## config.mk

```make
export PLATFORM = asap7
export DESIGN_NAME = hdmi_frame_ctrl_flat
export DESIGN_NICKNAME = d
export VERILOG_FILES = /design/src/rtl/hdmi_pkg.sv /design/src/rtl/hdmi_frame_ctrl_if.sv /design/src/rtl/hdmi_line_checker.sv /design/src/rtl/hdmi_frame_ctrl.sv /design/src/flat_wrapper.sv
export SDC_FILE = /design/constraint.sdc
export NUM_CORES = 1
export LEC_CHECK = 0
export BUFFER_PORTS_ARGS = -buffer_cell BUFx2_ASAP7_75t_R
export CORE_ASPECT_RATIO = 0.5
export CORE_MARGIN = 1
export CORE_UTILIZATION = 45
export CORNER = WC
export CTS_CLUSTER_SIZE = 40
export DETAILED_ROUTE_END_ITERATION = 12
export PLACE_DENSITY = 0.75
export SYNTH_ARGS = -nofsm -noshare
export SYNTH_HDL_FRONTEND = slang
export SYNTH_SLANG_ARGS = --single-unit
```

## constraint.sdc

```tcl
# times in ps, capacitances in fF
create_clock -name clk -period 902 [get_ports clk]
set_clock_uncertainty 10 [all_clocks]
set_input_delay 135.3 -clock clk [delete_from_list [all_inputs] [get_ports clk]]
set_output_delay 135.3 -clock clk [all_outputs]
set_load 3 [all_outputs]
```

## src/rtl/hdmi_pkg.sv

```systemverilog
`default_nettype none
// ---------------------------------------------------------------------------
// hdmi_pkg : shared state encoding, pixel bus type and line-geometry helper
// Rev 1.0
// ---------------------------------------------------------------------------
package hdmi_pkg;

  typedef enum logic [1:0] {
    IDLE    = 2'd0,
    WAIT_VS = 2'd1,
    ACTIVE  = 2'd2,
    DROP    = 2'd3
  } state_t;

  localparam int PIX_N = 2;

  typedef logic signed [PIX_N-1:0][7:0] pix_bus_t;

  function automatic int bpl(input int n, input int x_res);
    return x_res / n;
  endfunction

endpackage
`default_nettype wire

```

## src/rtl/hdmi_frame_ctrl_if.sv

```systemverilog
`default_nettype none
// ---------------------------------------------------------------------------
// hdmi_frame_ctrl_if : HDMI pixel stream (syncs, valid, Y/Cr/Cb beats)
// Rev 1.0
// ---------------------------------------------------------------------------
interface hdmi_frame_ctrl_if #(
  parameter int N = 2
);

  logic                     v_sync;
  logic                     h_sync;
  logic                     data_valid;
  logic signed [N-1:0][7:0] data_y;
  logic signed [N-1:0][7:0] data_cr;
  logic signed [N-1:0][7:0] data_cb;

  modport master (
    output v_sync, h_sync, data_valid, data_y, data_cr, data_cb
  );

  modport slave (
    input v_sync, h_sync, data_valid, data_y, data_cr, data_cb
  );

endinterface
`default_nettype wire

```

## src/rtl/hdmi_line_checker.sv

```systemverilog
`default_nettype none
// ---------------------------------------------------------------------------
// hdmi_line_checker : counts beats per valid run and completed lines per frame
// Rev 1.0
// ---------------------------------------------------------------------------
module hdmi_line_checker #(
  parameter int BPL   = 1080,
  parameter int Y_RES = 1200
) (
  input  logic clk,
  input  logic rst,
  input  logic clear,
  input  logic valid,
  output logic line_ok,
  output logic line_bad,
  output logic overrun,
  output logic frame_full,
  output logic mid_frame
);

  localparam int BW = $clog2(BPL + 2);
  localparam int LW = $clog2(Y_RES + 1);

  localparam logic [BW-1:0] BPL_B   = BW'(BPL);
  localparam logic [BW-1:0] BEAT_MAX = BW'(BPL + 1);
  localparam logic [LW-1:0] LINE_LAST = LW'(Y_RES - 1);
  localparam logic [LW-1:0] LINE_FULL = LW'(Y_RES);

  logic [BW-1:0] beat_cnt;
  logic [LW-1:0] line_cnt;

  // Line end is the first cycle with valid low after a run.
  assign line_ok    = !valid && (beat_cnt == BPL_B);
  assign line_bad   = !valid && (beat_cnt != '0) && (beat_cnt != BPL_B);
  assign overrun    = valid && (beat_cnt == BPL_B);
  assign frame_full = line_ok && (line_cnt == LINE_LAST);
  assign mid_frame  = (line_cnt != '0);

  always_ff @(posedge clk) begin
    if (rst || clear) begin
      beat_cnt <= '0;
      line_cnt <= '0;
    end else if (valid) begin
      if (beat_cnt != BEAT_MAX)
        beat_cnt <= beat_cnt + BW'(1);
    end else begin
      beat_cnt <= '0;
      if (line_ok && (line_cnt != LINE_FULL))
        line_cnt <= line_cnt + LW'(1);
    end
  end

endmodule
`default_nettype wire

```

## src/rtl/hdmi_frame_ctrl.sv

```systemverilog
`default_nettype none
// ---------------------------------------------------------------------------
// hdmi_frame_ctrl : gates an HDMI stream to whole, well-formed frames only
// Rev 1.0
// ---------------------------------------------------------------------------
module hdmi_frame_ctrl
  import hdmi_pkg::*;
#(
  parameter int N     = 2,
  parameter int X_RES = 2160,
  parameter int Y_RES = 1200,
  parameter int CNT_W = 16
) (
  input  logic                 clk,
  input  logic                 rst,
  input  logic                 ctrl_enable,
  input  logic                 ctrl_single,
  hdmi_frame_ctrl_if.slave     hdmi,
  hdmi_frame_ctrl_if.master    fwd,
  output logic                 out_resync,
  output logic                 sts_busy,
  output logic                 sts_frame_done,
  output logic                 sts_err_line,
  output logic                 sts_err_frame,
  output logic [CNT_W-1:0]     sts_frame_cnt,
  output logic [CNT_W-1:0]     sts_drop_cnt
);

  localparam int BPL = bpl(N, X_RES);

  state_t state, state_n;
  logic   single_mode, single_n;
  logic   long_armed;
  logic   pass_beat, done_n, err_line_n, err_frame_n, drop_n;
  logic   line_ok, line_bad, overrun, frame_full, mid_frame;
  logic   stopped;

  hdmi_line_checker #(
    .BPL   (BPL),
    .Y_RES (Y_RES)
  ) u_line_checker (
    .clk        (clk),
    .rst        (rst),
    .clear      (hdmi.v_sync),
    .valid      (hdmi.data_valid),
    .line_ok    (line_ok),
    .line_bad   (line_bad),
    .overrun    (overrun),
    .frame_full (frame_full),
    .mid_frame  (mid_frame)
  );

  assign stopped  = !ctrl_enable && !single_mode;
  assign sts_busy = (state != IDLE);

  always_ff @(posedge clk) begin
    if (rst) state <= IDLE;
    else     state <= state_n;
  end

  always_comb begin
    state_n     = state;
    single_n    = single_mode;
    pass_beat   = 1'b0;
    done_n      = 1'b0;
    err_line_n  = 1'b0;
    err_frame_n = 1'b0;
    drop_n      = 1'b0;
    case (state)
      IDLE: begin
        if (ctrl_enable || ctrl_single) begin
          single_n = ctrl_single && !ctrl_enable;
          state_n  = WAIT_VS;
        end
      end
      WAIT_VS: begin
        if (stopped)
          state_n = IDLE;
        else if (hdmi.v_sync)
          state_n = ACTIVE;
        else if (hdmi.data_valid && long_armed)
          err_frame_n = 1'b1;
      end
      ACTIVE: begin
        // v_sync wins over any beat or line event in the same cycle.
        if (hdmi.v_sync) begin
          if (mid_frame) begin
            err_frame_n = 1'b1;
            drop_n      = 1'b1;
          end
        end else if (overrun || line_bad) begin
          err_line_n = 1'b1;
          drop_n     = 1'b1;
          state_n    = DROP;
        end else begin
          pass_beat = hdmi.data_valid;
          if (frame_full) begin
            done_n  = 1'b1;
            state_n = (ctrl_enable && !single_mode) ? WAIT_VS : IDLE;
          end
        end
      end
      DROP: begin
        if (hdmi.v_sync)
          state_n = stopped ? IDLE : ACTIVE;
      end
      default: state_n = IDLE;
    endcase
  end

  always_ff @(posedge clk) begin
    if (rst) begin
      fwd.v_sync     <= 1'b0;
      fwd.h_sync     <= 1'b0;
      fwd.data_valid <= 1'b0;
      fwd.data_y     <= '0;
      fwd.data_cr    <= '0;
      fwd.data_cb    <= '0;
      out_resync     <= 1'b0;
      sts_frame_done <= 1'b0;
      sts_err_line   <= 1'b0;
      sts_err_frame  <= 1'b0;
      sts_frame_cnt  <= '0;
      sts_drop_cnt   <= '0;
      single_mode    <= 1'b0;
      long_armed     <= 1'b0;
    end else begin
      fwd.v_sync     <= hdmi.v_sync;
      fwd.h_sync     <= hdmi.h_sync;
      fwd.data_valid <= pass_beat;
      fwd.data_y     <= hdmi.data_y;
      fwd.data_cr    <= hdmi.data_cr;
      fwd.data_cb    <= hdmi.data_cb;
      out_resync     <= drop_n;
      sts_frame_done <= done_n;
      sts_err_line   <= err_line_n;
      sts_err_frame  <= err_frame_n;
      single_mode    <= single_n;
      if (done_n)
        sts_frame_cnt <= sts_frame_cnt + CNT_W'(1);
      if (drop_n)
        sts_drop_cnt <= sts_drop_cnt + CNT_W'(1);
      // Armed only between a completed frame and the next v_sync, so a long
      // frame is reported once.
      if (done_n)
        long_armed <= (state_n == WAIT_VS);
      else if ((state != WAIT_VS) || hdmi.v_sync || err_frame_n)
        long_armed <= 1'b0;
    end
  end

endmodule
`default_nettype wire

```

## src/flat_wrapper.sv

```systemverilog
// flat-port wrapper written by rule: the top's interface ports become plain ports
module hdmi_frame_ctrl_flat import hdmi_pkg::*;
#(
  parameter int N     = 2,
  parameter int X_RES = 2160,
  parameter int Y_RES = 1200,
  parameter int CNT_W = 16
)
  (clk, rst, ctrl_enable, ctrl_single, out_resync, sts_busy, sts_frame_done, sts_err_line, sts_err_frame, sts_frame_cnt, sts_drop_cnt, hdmi_v_sync, hdmi_h_sync, hdmi_data_valid, hdmi_data_y, hdmi_data_cr, hdmi_data_cb, fwd_v_sync, fwd_h_sync, fwd_data_valid, fwd_data_y, fwd_data_cr, fwd_data_cb);
  hdmi_frame_ctrl_if #(.N(N)) hdmi_i ();
  hdmi_frame_ctrl_if #(.N(N)) fwd_i ();
  input  logic clk;
  input  logic rst;
  input  logic ctrl_enable;
  input  logic ctrl_single;
  output logic out_resync;
  output logic sts_busy;
  output logic sts_frame_done;
  output logic sts_err_line;
  output logic sts_err_frame;
  output logic [CNT_W-1:0] sts_frame_cnt;
  output logic [CNT_W-1:0] sts_drop_cnt;
  input wire logic [$bits(hdmi_i.v_sync)-1:0] hdmi_v_sync;
  input wire logic [$bits(hdmi_i.h_sync)-1:0] hdmi_h_sync;
  input wire logic [$bits(hdmi_i.data_valid)-1:0] hdmi_data_valid;
  input wire logic [$bits(hdmi_i.data_y)-1:0] hdmi_data_y;
  input wire logic [$bits(hdmi_i.data_cr)-1:0] hdmi_data_cr;
  input wire logic [$bits(hdmi_i.data_cb)-1:0] hdmi_data_cb;
  output wire logic [$bits(fwd_i.v_sync)-1:0] fwd_v_sync;
  output wire logic [$bits(fwd_i.h_sync)-1:0] fwd_h_sync;
  output wire logic [$bits(fwd_i.data_valid)-1:0] fwd_data_valid;
  output wire logic [$bits(fwd_i.data_y)-1:0] fwd_data_y;
  output wire logic [$bits(fwd_i.data_cr)-1:0] fwd_data_cr;
  output wire logic [$bits(fwd_i.data_cb)-1:0] fwd_data_cb;
  assign hdmi_i.v_sync = hdmi_v_sync;
  assign hdmi_i.h_sync = hdmi_h_sync;
  assign hdmi_i.data_valid = hdmi_data_valid;
  assign hdmi_i.data_y = hdmi_data_y;
  assign hdmi_i.data_cr = hdmi_data_cr;
  assign hdmi_i.data_cb = hdmi_data_cb;
  assign fwd_v_sync = fwd_i.v_sync;
  assign fwd_h_sync = fwd_i.h_sync;
  assign fwd_data_valid = fwd_i.data_valid;
  assign fwd_data_y = fwd_i.data_y;
  assign fwd_data_cr = fwd_i.data_cr;
  assign fwd_data_cb = fwd_i.data_cb;
  hdmi_frame_ctrl #(.N(N), .X_RES(X_RES), .Y_RES(Y_RES), .CNT_W(CNT_W)) u_core (.clk(clk), .rst(rst), .ctrl_enable(ctrl_enable), .ctrl_single(ctrl_single), .hdmi(hdmi_i), .fwd(fwd_i), .out_resync(out_resync), .sts_busy(sts_busy), .sts_frame_done(sts_frame_done), .sts_err_line(sts_err_line), .sts_err_frame(sts_err_frame), .sts_frame_cnt(sts_frame_cnt), .sts_drop_cnt(sts_drop_cnt));
endmodule
```

# ---- Word level (Yosys, flattened, before mapping)
# Index checks and enable logic that the tools add are counted.
dict set report totals {
  ff_bits 113
  out_inout_bits 88
  word_cells 89
}
dict set report classes {
  n_addsub 4
  eq_ne 10
  muxes 25
  bitwise_logic 2
  n_reduce_logical 28
}
# op n
set ops {}
lappend ops {{11-bit inequality test (second input constant)} 3}
lappend ops {{16-bit by 1-bit adder with 16-bit output (second input constant)} 2}
lappend ops {{11-bit by 1-bit adder with 11-bit output (second input constant)} 2}
lappend ops {{11-bit == test (second input constant)} 2}
lappend ops {{11-bit nonzero test} 2}
lappend ops {{2-bit 2-to-1 mux} 8}
lappend ops {{1-bit 2-to-1 mux} 15}
lappend ops {{1-bit logical AND} 10}
lappend ops {{2-bit one-hot mux with 4 select lines} 1}
lappend ops {{1-bit logical OR} 5}
lappend ops {{2-bit by 1-bit == test with 1-bit output (second input constant)} 2}
lappend ops {{2-bit == test (second input constant)} 2}
lappend ops {{2-bit AND reduction} 2}
lappend ops {{2-bit nonzero test} 2}
lappend ops {{4-bit OR reduction} 1}
lappend ops {{1-bit logical NOT} 3}
lappend ops {{3-bit OR reduction} 1}
lappend ops {{2-bit logical NOT} 1}
lappend ops {{2-bit by 1-bit inequality test with 1-bit output (second input constant)} 1}
lappend ops {{1-bit NOT} 2}
lappend ops {{1-bit one-hot mux with 2 select lines} 1}
lappend ops {{2-bit OR reduction} 1}

# ---- Longest topological paths before layout
# Gate-level depths: netlist of run 1.
dict set report logic_depth {
  ltp_word 9
  depth_mapped 8
}

# ---- Hierarchy
# From an unflattened synthesis of run 1, not the netlist that was laid out.
dict set report hier_totals {
  cells_unflattened 529
  area_unflattened_um2 68.584
}
# module n_inst cells_each area_each_um2
set by_module_without_submodules {}
lappend by_module_without_submodules {hdmi_frame_ctrl 1 407 52.342}
lappend by_module_without_submodules {hdmi_line_checker 1 122 16.242}

# ---- Worst setup path before layout of run 1
# Ideal clock, no wire load.
dict set report synth_timing {
  kind {flip-flop to flip-flop}
  startpoint {reg u_core.u_line_checker.beat_cnt[4]}
  endpoint {reg u_core.u_line_checker.line_cnt[10]}
  setup_ps 28.2
  arrival_time_ps 508.8
  required_time_ps 863.8
  slack_ps 355.0
  path_stages_with_launch 7
  path_buffers 0
  period_less_slack_ps 547.0
  cell_sequence {DFFHQNx1 -> OR4x1 -> OR5x1 -> OR4x1 -> OR5x1 -> XOR2x2 -> AND2x2}
}
dict set report synth_between {
  elab_chain_cells 4
}
# item line_no
set synth_rtl {}
lappend synth_rtl {{start, declared} hdmi_line_checker.sv:29} ;# logic [BW-1:0] beat_cnt;
lappend synth_rtl {{start signal, assigned} hdmi_line_checker.sv:45} ;# beat_cnt <= beat_cnt + BW'(1);
lappend synth_rtl {{11-bit == test} hdmi_line_checker.sv:33} ;# assign line_ok = !valid && (beat_cnt == BPL_B);
lappend synth_rtl {{1-bit logical AND} hdmi_line_checker.sv:33}
lappend synth_rtl {{1-bit logical AND} hdmi_line_checker.sv:48} ;# if (line_ok && (line_cnt != LINE_FULL))
lappend synth_rtl {{2-bit AND reduction (no line)} --}
lappend synth_rtl {{end signal, assigned} hdmi_line_checker.sv:49} ;# line_cnt <= line_cnt + LW'(1);
lappend synth_rtl {{end, declared} hdmi_line_checker.sv:30} ;# logic [LW-1:0] line_cnt;
# No other way between the ends.
# A chain may end at the register's enable or synchronous reset.

# ---- Worst setup path in the final report of run 1
# Same ends and word-level chain as after synthesis.

==> results.toml, run 1 <==
[detailed_routing]
firstDrtPassIters = 4
drc = 0
routed_wl_microns = 1221
drtIter0Drc = 114
ant_nets = 0
routed_via_density = 6.322
num_vias = 4634
wl_per_cell_microns = 1.666

[synth]
async_flop_share_pct = 0
syn_inst = 520
synth_warnings = 1
ys_seq_area_share_pct = 48.63
yosysUniqueCellTypes = 29
dominantRegCellSynth = "DFFHQNx1"
synthesis.area_sq_um = 67.75
synth_nets = 575
synth_seq_cells = 113
synth.avg_cell_area_sq_um = 0.1303

[clocking]
clk_latency_ps = 120
cts.sinks = 113
root_buffer = "BUFx4"
cts_made_buffers = 17
cts_tree = "done"
clockBufferDepth = 2
htreeDepth = 4
clk_transition_reported_paths_ps = 21
cts_resized = 0
cts_hold_buf = 0
cts_setup_buffers = 0

[sta]
worst_pin_slew_ps = 265.0
slew_viol_final = 0
rsz0062_at_grt = "no"
period_share_pct = 63.78
max_freq_mhz = 1738
setup_viol = 0
fin_crit_ps = 575.3
hold_viol_final = 0
max_slew_margin_pct = 17.19
setup_tns_ps = 0

[place]
place_hpwl_microns = 917.7
dpl_cell_area_sq_um = 78.24
port-buffer-count = 142
gp_congestion = 0.5395

[worst_hold_path]
min_path_cells = 2
hold_path_class = "in -> reg"

[worst_setup_path]
crit_required_ps = 989
r2r_cells = 6
arrival_ps = 663
path_class = "reg -> reg"
critPathTopFamily = "simple AND/OR/NAND/NOR gates"
cp.depth = 6
max_stage_delay_ps = 107
crit_buf_inv = 0
crit_slowest_cell = "DFFHQNx1"
critPathMaxFanout = 6
crit_chain = "OR4x1 > OR5x1 > OR4x1 > OR5x1 > XOR2x2 > AND2x2"
crit_path_end_kind = "register"
cp-start-kind = "register"

[power_and_ir_drop]
leakagePower_nw = 1156
p_per_area_nw_per_um2 = 3443
ir_worst_vdd_v = 0.001403

[grt]
globalRouteTotalUtil_pct = 7.339
m4_usage_pct = 2.878
first_global_vias = 4477
grt_use_m3_pct = 14.52
grt_pass1_wl_microns = 1958
grt_max_degree = 79
m2_usage_pct = 15.38
busiest_layer = "M2"
grt-ovfl-total = 0

[floorplan]
core_area_sq_um = 144.6
core.rowCount = 31
start_util_pct = 46.84
die-height_microns = 10.68
dieArea_sq_um = 206.6
die_w_microns = 19.35
ioPinCount = 143

[flow_run]
cap_violations = 0

[layout]
final_common_cell = "BUFx2"
drive_above_1_share_pct = 42.92
nets = 713
final_cell_mix = "BUFx2, DFFHQNx1, INVx1"
n_antenna_cell = 0
n_fill_cell = 731
area_delta_synth_final_pct = 24.17
finalInstanceArea_sq_um = 84.13

[outcome]
status = "finished, final reports clean"
per-stage QoR:
stage	power (mW)	setup WS (ps)	util, %	hold slack, ps	instances
after floorplan	0.1368	355.0	-	70.63	520
after global placement	0.1436	334.5	54.09	73.75	701
after detailed placement	0.1437	328.1	54.09	75.42	701
after CTS	0.2915	328.2	58.17	31.44	733
after global routing	0.2971	313.0	58.17	27.42	733
final	0.2896	326.7	58.17	34.95	733
final timing paths:
kind,from,endpoint,slack [ps]
min,hdmi_data_cr[13],u_core.fwd.data_cr[13],35
max,u_core.u_line_checker.beat_cnt[4],u_core.u_line_checker.line_cnt[10],327
min reg2reg,u_core.sts_drop_cnt[2],u_core.sts_drop_cnt[2],74
max reg2reg,u_core.u_line_checker.beat_cnt[4],u_core.u_line_checker.line_cnt[10],327
cell usage after synthesis (6+ instances only):
master,number,area (sq um)
XNOR2x2,11,1.764
AND3x1,27,2.362
OR3x1,35,3.062
OR5x1,8,0.9331
DFFHQNx1,113,32.95
BUFx2,21,1.531
NAND2x1,18,1.575
OAI21x1,19,2.216
AND4x1,8,0.8165
AO21x1,7,0.6124
OR4x1,16,1.633
XOR2x2,6,0.9623
OA21x2,6,0.6124
AND2x2,72,6.299
INVx1,103,4.505
OR2x2,10,0.8748
NOR2x1,10,0.8748
sequential cells by signal, indices dropped and copies added, names as in the netlist:
| signal | cells |
|---|---|
| u_core.out_resync | 1 |
| u_core.long_armed | 1 |
| u_core.single_mode | 1 |
| u_core.fwd.data_cb | 16 |
| u_core.sts_drop_cnt | 16 |
| u_core.sts_frame_cnt | 16 |
| u_core.sts_err_line | 1 |
| u_core.sts_frame_done | 1 |
| u_core.u_line_checker.line_cnt | 11 |
| u_core.fwd.data_cr | 16 |
| u_core.fwd.v_sync | 1 |
| u_core.sts_err_frame | 1 |
| u_core.fwd.data_y | 16 |
| u_core.state | 2 |
| u_core.fwd.data_valid | 1 |
| u_core.u_line_checker.beat_cnt | 11 |
| u_core.fwd.h_sync | 1 |
final cells by class:
class | count | area [sq um] | share of cell area, %
flip-flops and latches | 113 | 32.95 | 39.17
multi-input cells | 281 | 28.59 | 33.99
repair buffers | 142 | 10.35 | 12.31
clock buffers | 28 | 5.599 | 6.655
inverters | 103 | 4.534 | 5.390
well taps | 62 | 1.808 | 2.149
clock inverters | 4 | 0.2916 | 0.3466
power breakdown:
part	total (mW)	switching, mW	internal [mW]
clock	0.150	0.0482	0.101
sequential	0.121	0.00143	0.119
combinational	0.0190	0.00924	0.00906
total	0.290	0.0589	0.230
kinds of logic after synthesis:
| kind of cell | Yosys count | share of synthesized area, % |
|---|---|---|
| buffers and inverters | 126 | 9.167 |
| xor gates and xnor gates | 19 | 4.541 |
| and+or+nand+nor | 217 | 30.04 |
| AOI/OAI and AO/OA | 45 | 7.618 |
| DFF | 113 | 48.63 |
layer usage:
| metal | vias to the layer above | part of all wire [%] | routed length [microns] |
|---|---|---|---|
| M1 | 1922 | - | - |
| M2 | 2338 | 38 | 460 |
| M3 | 273 | 46 | 560 |
| M4 | 101 | 10 | 126 |
| M5 | 0 | 6.0 | 73 |
| M6 | 0 | 0 | 0 |
| M7 | - | 0 | 0 |
worst reg2reg max path: stages (launching register included):
cell and delay [ps]:
DFFHQNx1 107, OR4x1 81, OR5x1 97, OR4x1 89
OR5x1 88, XOR2x2 55, AND2x2 28
(Power assumes the default switching activity.)
==> run 2: changes to the inputs <==
ABC_AREA = 1   (was not set)
PLACE_DENSITY = 0.76   (was 0.75)
clock period = 504 ps   (was 902 ps; I/O delays follow)
==> run 2 against run 1 <==
  * Combinational power grew to 2.6 times the previous value
  * Flip-flop and latch count is the same
  * Non-clock buffer count grew 111
  * Core utilization grew 4.3 points
  * Setup slack lost 300 ps
  * Clock power grew 71%
  * Largest power group unchanged
==> results.toml, run 2 <==
[place]
port-buffer-count = 142
dpl_cell_area_sq_um = 88.69
gp_congestion = 0.5279
place_hpwl_microns = 1065

[sta]
period_share_pct = 95.19
fin_crit_ps = 479.8
max_freq_mhz = 2084
hold_viol_final = 0
max_slew_margin_pct = 42.00
slew_viol_final = 0
worst_pin_slew_ps = 185.6
rsz0062_at_grt = "no"
setup_tns_ps = 0
setup_viol = 0

[floorplan]
die-height_microns = 11.24
core.rowCount = 33
ioPinCount = 143
start_util_pct = 46.85
die_w_microns = 20.48
dieArea_sq_um = 230.3
core_area_sq_um = 164.1

[worst_setup_path]
r2r-end = "u_core.sts_frame_cnt[4]"
crit_required_ps = 606
r2r_cells = 8
path_class = "reg -> reg"
crit_path_end_kind = "register"
r2r_slack_ps = 24
cp-start-kind = "register"
arrival_ps = 581
r2r-start = "u_core.u_line_checker.line_cnt[0]"
critPathMaxFanout = 22

[synth]
synthTopCellsByArea = "DFFHQNx1, AND2x2, INVx1"
ys_top_cells_by_count = "INVx1, DFFHQNx1, AND2x2, NOR2x1, NAND2x1"
async_flop_share_pct = 0
synth_nets = 668
synth.most_common_cell = "INVx1"
syn_inst = 613
dominantRegCellSynth = "DFFHQNx1"
synth.avg_cell_area_sq_um = 0.1254
synth_top_area_share_pct = 42.87
synth_top_area_cell = "DFFHQNx1"
yosysUniqueCellTypes = 28
ys_seq_area_share_pct = 42.87
synth_seq_cells = 113
synthesis.area_sq_um = 76.87
synth_warnings = 1

[worst_hold_path]
hold_path_class = "in -> reg"
hp-start = "hdmi_v_sync"
hold_path_end = "u_core.fwd.v_sync"
min_path_cells = 3

[power_and_ir_drop]
swShare_pct = 25.09
clkPwrFrac_pct = 49.2
ir_worst_vdd_v = 0.002102
p_per_area_nw_per_um2 = 5085
p_int_mw = 0.3889
pwr-share-seq_pct = 41.5
leakagePower_nw = 1374
power.switching_mw = 0.1307
comb_power_share_pct = 9.3

[clocking]
root_buffer = "BUFx4"
cts_tree = "done"
cts_made_buffers = 17
cts_setup_buffers = 0
clockBufferDepth = 2
clk_transition_reported_paths_ps = 23
htreeDepth = 4
cts.sinks = 113
clk_latency_ps = 122

[detailed_routing]
firstDrtPassIters = 4
drc = 0
routed_wl_microns = 1570
ant_nets = 0
routed_via_density = 5.970
num_vias = 5654
drtIter0Drc = 65
wl_per_cell_microns = 1.658

[layout]
final_cell_mix = "BUFx2, INVx1, DFFHQNx1"
area_delta_synth_final_pct = 33.31
finalInstanceArea_sq_um = 102.5
drive_above_1_share_pct = 47.56
final_common_cell = "BUFx2"
nets = 923
n_antenna_cell = 0

[outcome]
status = "finished, final reports clean"

[grt]
grt-ovfl-total = 0
first_global_vias = 5445
grt_pass1_wl_microns = 2485
globalRouteTotalUtil_pct = 8.451
grt_max_degree = 29

[flow_run]
cap_violations = 0
run 2: changes by cell type after synthesis, moves of 14 or more:
cell	change
XOR2x2	+21
OR3x1	-27
OA21x2	+14
NOR2x1	+49
NAND2x1	+37
INVx1	+17
AOI21x1	+25
run 2: logic make-up after synthesis:
kind of cell | Yosys count | synth area share, %
xor+xnor | 28 | 5.842
flops | 113 | 42.87
buf+inv | 144 | 9.370
simple gates | 248 | 30.54
compound gates | 80 | 11.38
run 2: cell type report:
class                      count  area (sq um)
timing repair buffer         253         18.56
clock inverter                12         2.377
inverter                     127         5.730
tap                           66         1.925
clock buffer                  20         4.214
fill                         787         61.60
sequential                   113         32.95
multi-input combinational    356         36.71
run 2: worst max-delay path: stages, from the launching register on:
cell and delay (ps):
DFFHQNx1 98, NOR2x1 47, NAND3x1 50, NOR3x1 48, NAND3x1 43, NOR2x1 22, BUFx5 59, AND2x2 46
OA21x2 36
run 2: power by group through the flow:
| stage | clock network (mW) | logic [mW] | registers, mW |
|---|---|---|---|
| 6_report | 0.256 | 0.0485 | 0.216 |
| 3_3_place_gp | 0 | 0.0373 | 0.222 |
| 2_1_floorplan | 0 | 0.0241 | 0.222 |
| 5_1_grt | 0.267 | 0.0508 | 0.216 |
| 3_5_place_dp | 0 | 0.0376 | 0.223 |
| 4_1_cts | 0.258 | 0.0470 | 0.216 |
run 2: worst max path at each step:
stage,to,cells after the start,slack (ps),from
detailed placement,u_core.sts_drop_cnt[9],10,21,u_core.u_line_checker.beat_cnt[5]
global placement,u_core.sts_drop_cnt[8],10,28,u_core.u_line_checker.beat_cnt[5]
global route,u_core.sts_drop_cnt[9],10,6,u_core.u_line_checker.beat_cnt[5]
CTS,u_core.sts_drop_cnt[9],10,11,u_core.u_line_checker.beat_cnt[5]
floorplan,u_core.sts_drop_cnt[14],10,3,u_core.u_line_checker.beat_cnt[4]
finish,u_core.sts_frame_cnt[4],8,24,u_core.u_line_checker.line_cnt[0]
run 2: timing repair:
action / CTS / global route
hold buffers: 90 / 8
endpoints found under the setup margin: 0 / 12
hold endpoints to repair: 49 / 8
resized for setup: 0 / 3
run 2: metal layers:
| layer | global-route usage (%) | wire length, microns | vias up | share of wire (%) |
|---|---|---|---|---|
| M7 | 0 | 0 | - | 0 |
| M4 | 2.738 | 159 | 89 | 10 |
| M1 | - | - | 2364 | - |
| M5 | 3.308 | 72 | 0 | 4.6 |
| M6 | 0 | 0 | 0 | 0 |
| M2 | 17.86 | 585 | 2903 | 37 |
| M3 | 17.31 | 752 | 298 | 48 |
run 2: per-stage QoR:
stage / power [mW] / util, % / setup slack (ps) / instances / hold WS (ps)
6_report: 0.5210 / 62.45 / 24.25 / 947 / 8.487
5_1_grt: 0.5341 / 62.45 / 6.482 / 947 / 3.342
4_1_cts: 0.5214 / 62.07 / 11.26 / 939 / 0.2447
3_5_place_dp: 0.2601 / 54.06 / 20.71 / 817 / 75.93
3_3_place_gp: 0.2597 / 54.06 / 28.18 / 817 / 75.03
2_1_floorplan: 0.2463 / - / 2.991 / 613 / 71.35
==> run 3: changes to the inputs <==
CELL_PAD_IN_SITES_DETAIL_PLACEMENT = 1   (was not set)
CELL_PAD_IN_SITES_GLOBAL_PLACEMENT = 1   (was not set)
CORE_UTILIZATION = 38   (was 45)
PLACE_DENSITY = not set   (was 0.76)
PLACE_DENSITY_LB_ADDON = 0.08   (was not set)
==> run 3 against run 2 <==
  * Via count is 1.3% higher
  * Sequential share of layout area is 0.28 points higher
  * Global-route usage hardly changed
  * Design area is 0.87% lower
  * Largest power group unchanged
  * Highest routed layer unchanged
==> results.toml, run 3 (synthesis gave the netlist of run 2 again) <==
[sta]
worst_slack_ps = 24.63
rsz0062_at_grt = "no"
max_slew_margin_pct = 39.06
hold_viol_final = 0
period_share_pct = 95.11
setup_viol = 0
slew_viol_final = 0
worst_hold_slack_ps = 6.812
setup_tns_ps = 0
fin_crit_ps = 479.4
worst_pin_slew_ps = 195.0
max_freq_mhz = 2086

[layout]
multiInputGateArea_sq_um = 36.71
area_delta_synth_final_pct = 32.15
drive_above_1_share_pct = 47.62
seq_area_sq_um = 32.95
n_antenna_cell = 0
final_cell_mix = "BUFx2, INVx1, DFFHQNx1"
final_common_cell = "BUFx2"
n_fill_cell = 1445
nets = 927
final_util_pct = 52.16

[grt]
grt_max_degree = 41
grt_pass1_wl_microns = 2856
globalRouteTotalUtil_pct = 8.431
grt-ovfl-total = 0
first_global_vias = 5694

[clocking]
cts.sinks = 113
cts_tree = "done"
root_buffer = "BUFx4"
htreeDepth = 4
clk_transition_reported_paths_ps = 20
cts_made_buffers = 17
clk_latency_ps = 122
clockBufferDepth = 2
cts_setup_buffers = 0

[worst_setup_path]
crit_path_end_kind = "register"
r2r_cells = 8
crit_required_ps = 606
cp-startpoint = "u_core.u_line_checker.line_cnt[0]"
crit_slowest_cell = "DFFHQNx1"
r2r_slack_ps = 25
crit_chain = "NOR2x1 > NAND3x1 > NOR3x1 > NAND3x1 > NOR2x1 > BUFx5 > AND2x2 > OA21x2"
critPathMaxFanout = 22
max_stage_delay_ps = 98
r2r-end = "u_core.sts_frame_cnt[2]"
cp-start-kind = "register"
r2r-start = "u_core.u_line_checker.line_cnt[0]"
arrival_ps = 582
path_class = "reg -> reg"

[worst_hold_path]
min_path_cells = 3
hold_path_class = "in -> reg"
hp-start = "hdmi_v_sync"
hold_path_end = "u_core.fwd.v_sync"

[detailed_routing]
firstDrtPassIters = 2
wl_per_cell_microns = 1.875
drc = 0
routed_via_density = 6.001
ant_nets = 0
drtIter0Drc = 64
wl_m4_microns = 152
dr_wl_m3_microns = 792
num_vias = 5725
wl_m2_microns = 780
routed_wl_microns = 1789

[floorplan]
core_area_sq_um = 194.7
dieArea_sq_um = 266.6
die-height_microns = 12.06
ioPinCount = 143
die_w_microns = 22.11
core.rowCount = 36
start_util_pct = 39.47

[power_and_ir_drop]
ir_worst_vdd_v = 0.001709
p_per_area_nw_per_um2 = 5004
leakagePower_nw = 1377

[place]
place_hpwl_microns = 1211
dp_slack_ps = 20.48
gp_congestion = 0.5270
port-buffer-count = 142

[outcome]
status = "finished, final reports clean"

[flow_run]
cap_violations = 0
## run 3: final cells by class
type                            instances  area share (%)
Clock inverter                          2          0.1435
Timing Repair Buffer                  257           18.66
Clock buffer                           27           4.909
Tap cell                               72           2.067
Sequential cell                       113           32.44
Multi-Input combinational cell        356           36.14
Inverter                              127           5.641
## run 3: power by group
part	switching (mW)	internal [mW]
clock	0.0841	0.158
combinational	0.0236	0.0245
sequential	0.00250	0.214
total	0.110	0.397
## run 3: stage by stage
stage               total power, mW  instance area (sq um)  instances
detailed placement           0.2608                  89.27        827
CTS                          0.5105                  101.6        954
finish                       0.5083                  101.6        954
floorplan                    0.2463                  76.87        613
global placement             0.2605                  89.27        827
global route                 0.5228                  101.6        954
## run 3: worst max-delay path by stage
| stage | to | slack (ps) | cells after the start |
|---|---|---|---|
| 3_5_place_dp | u_core.sts_drop_cnt[6] | 20 | 10 |
| 2_1_floorplan | u_core.sts_drop_cnt[14] | 3 | 10 |
| 4_1_cts | u_core.sts_drop_cnt[8] | 16 | 10 |
| 5_1_grt | u_core.sts_frame_cnt[3] | 1 | 8 |
| 6_report | u_core.sts_frame_cnt[2] | 25 | 8 |
| 3_3_place_gp | u_core.sts_drop_cnt[8] | 30 | 10 |
## run 3: per-layer routing
metal	share of wire, %	GRT usage (%)
M2	44	20.15
M3	44	15.64
M4	8.5	2.897
M5	3.5	2.650
M6	0	0
M7	0	0
## run 3: worst max-delay path: cells and delay by family, from the launching register on
kind	cells	cell delay, ps
AND/OR/NAND/NOR	6	256
flip-flops	1	98
buffers and inverters	1	60
AO/OA/AOI/OAI	1	36
## run 3: what timing repair did
item / in CTS / in global routing
hold buffers: 98 / 0
endpoints found under the hold margin: 49 / 0
resized for setup: 0 / 2
endpoints found under the setup margin: 0 / 10
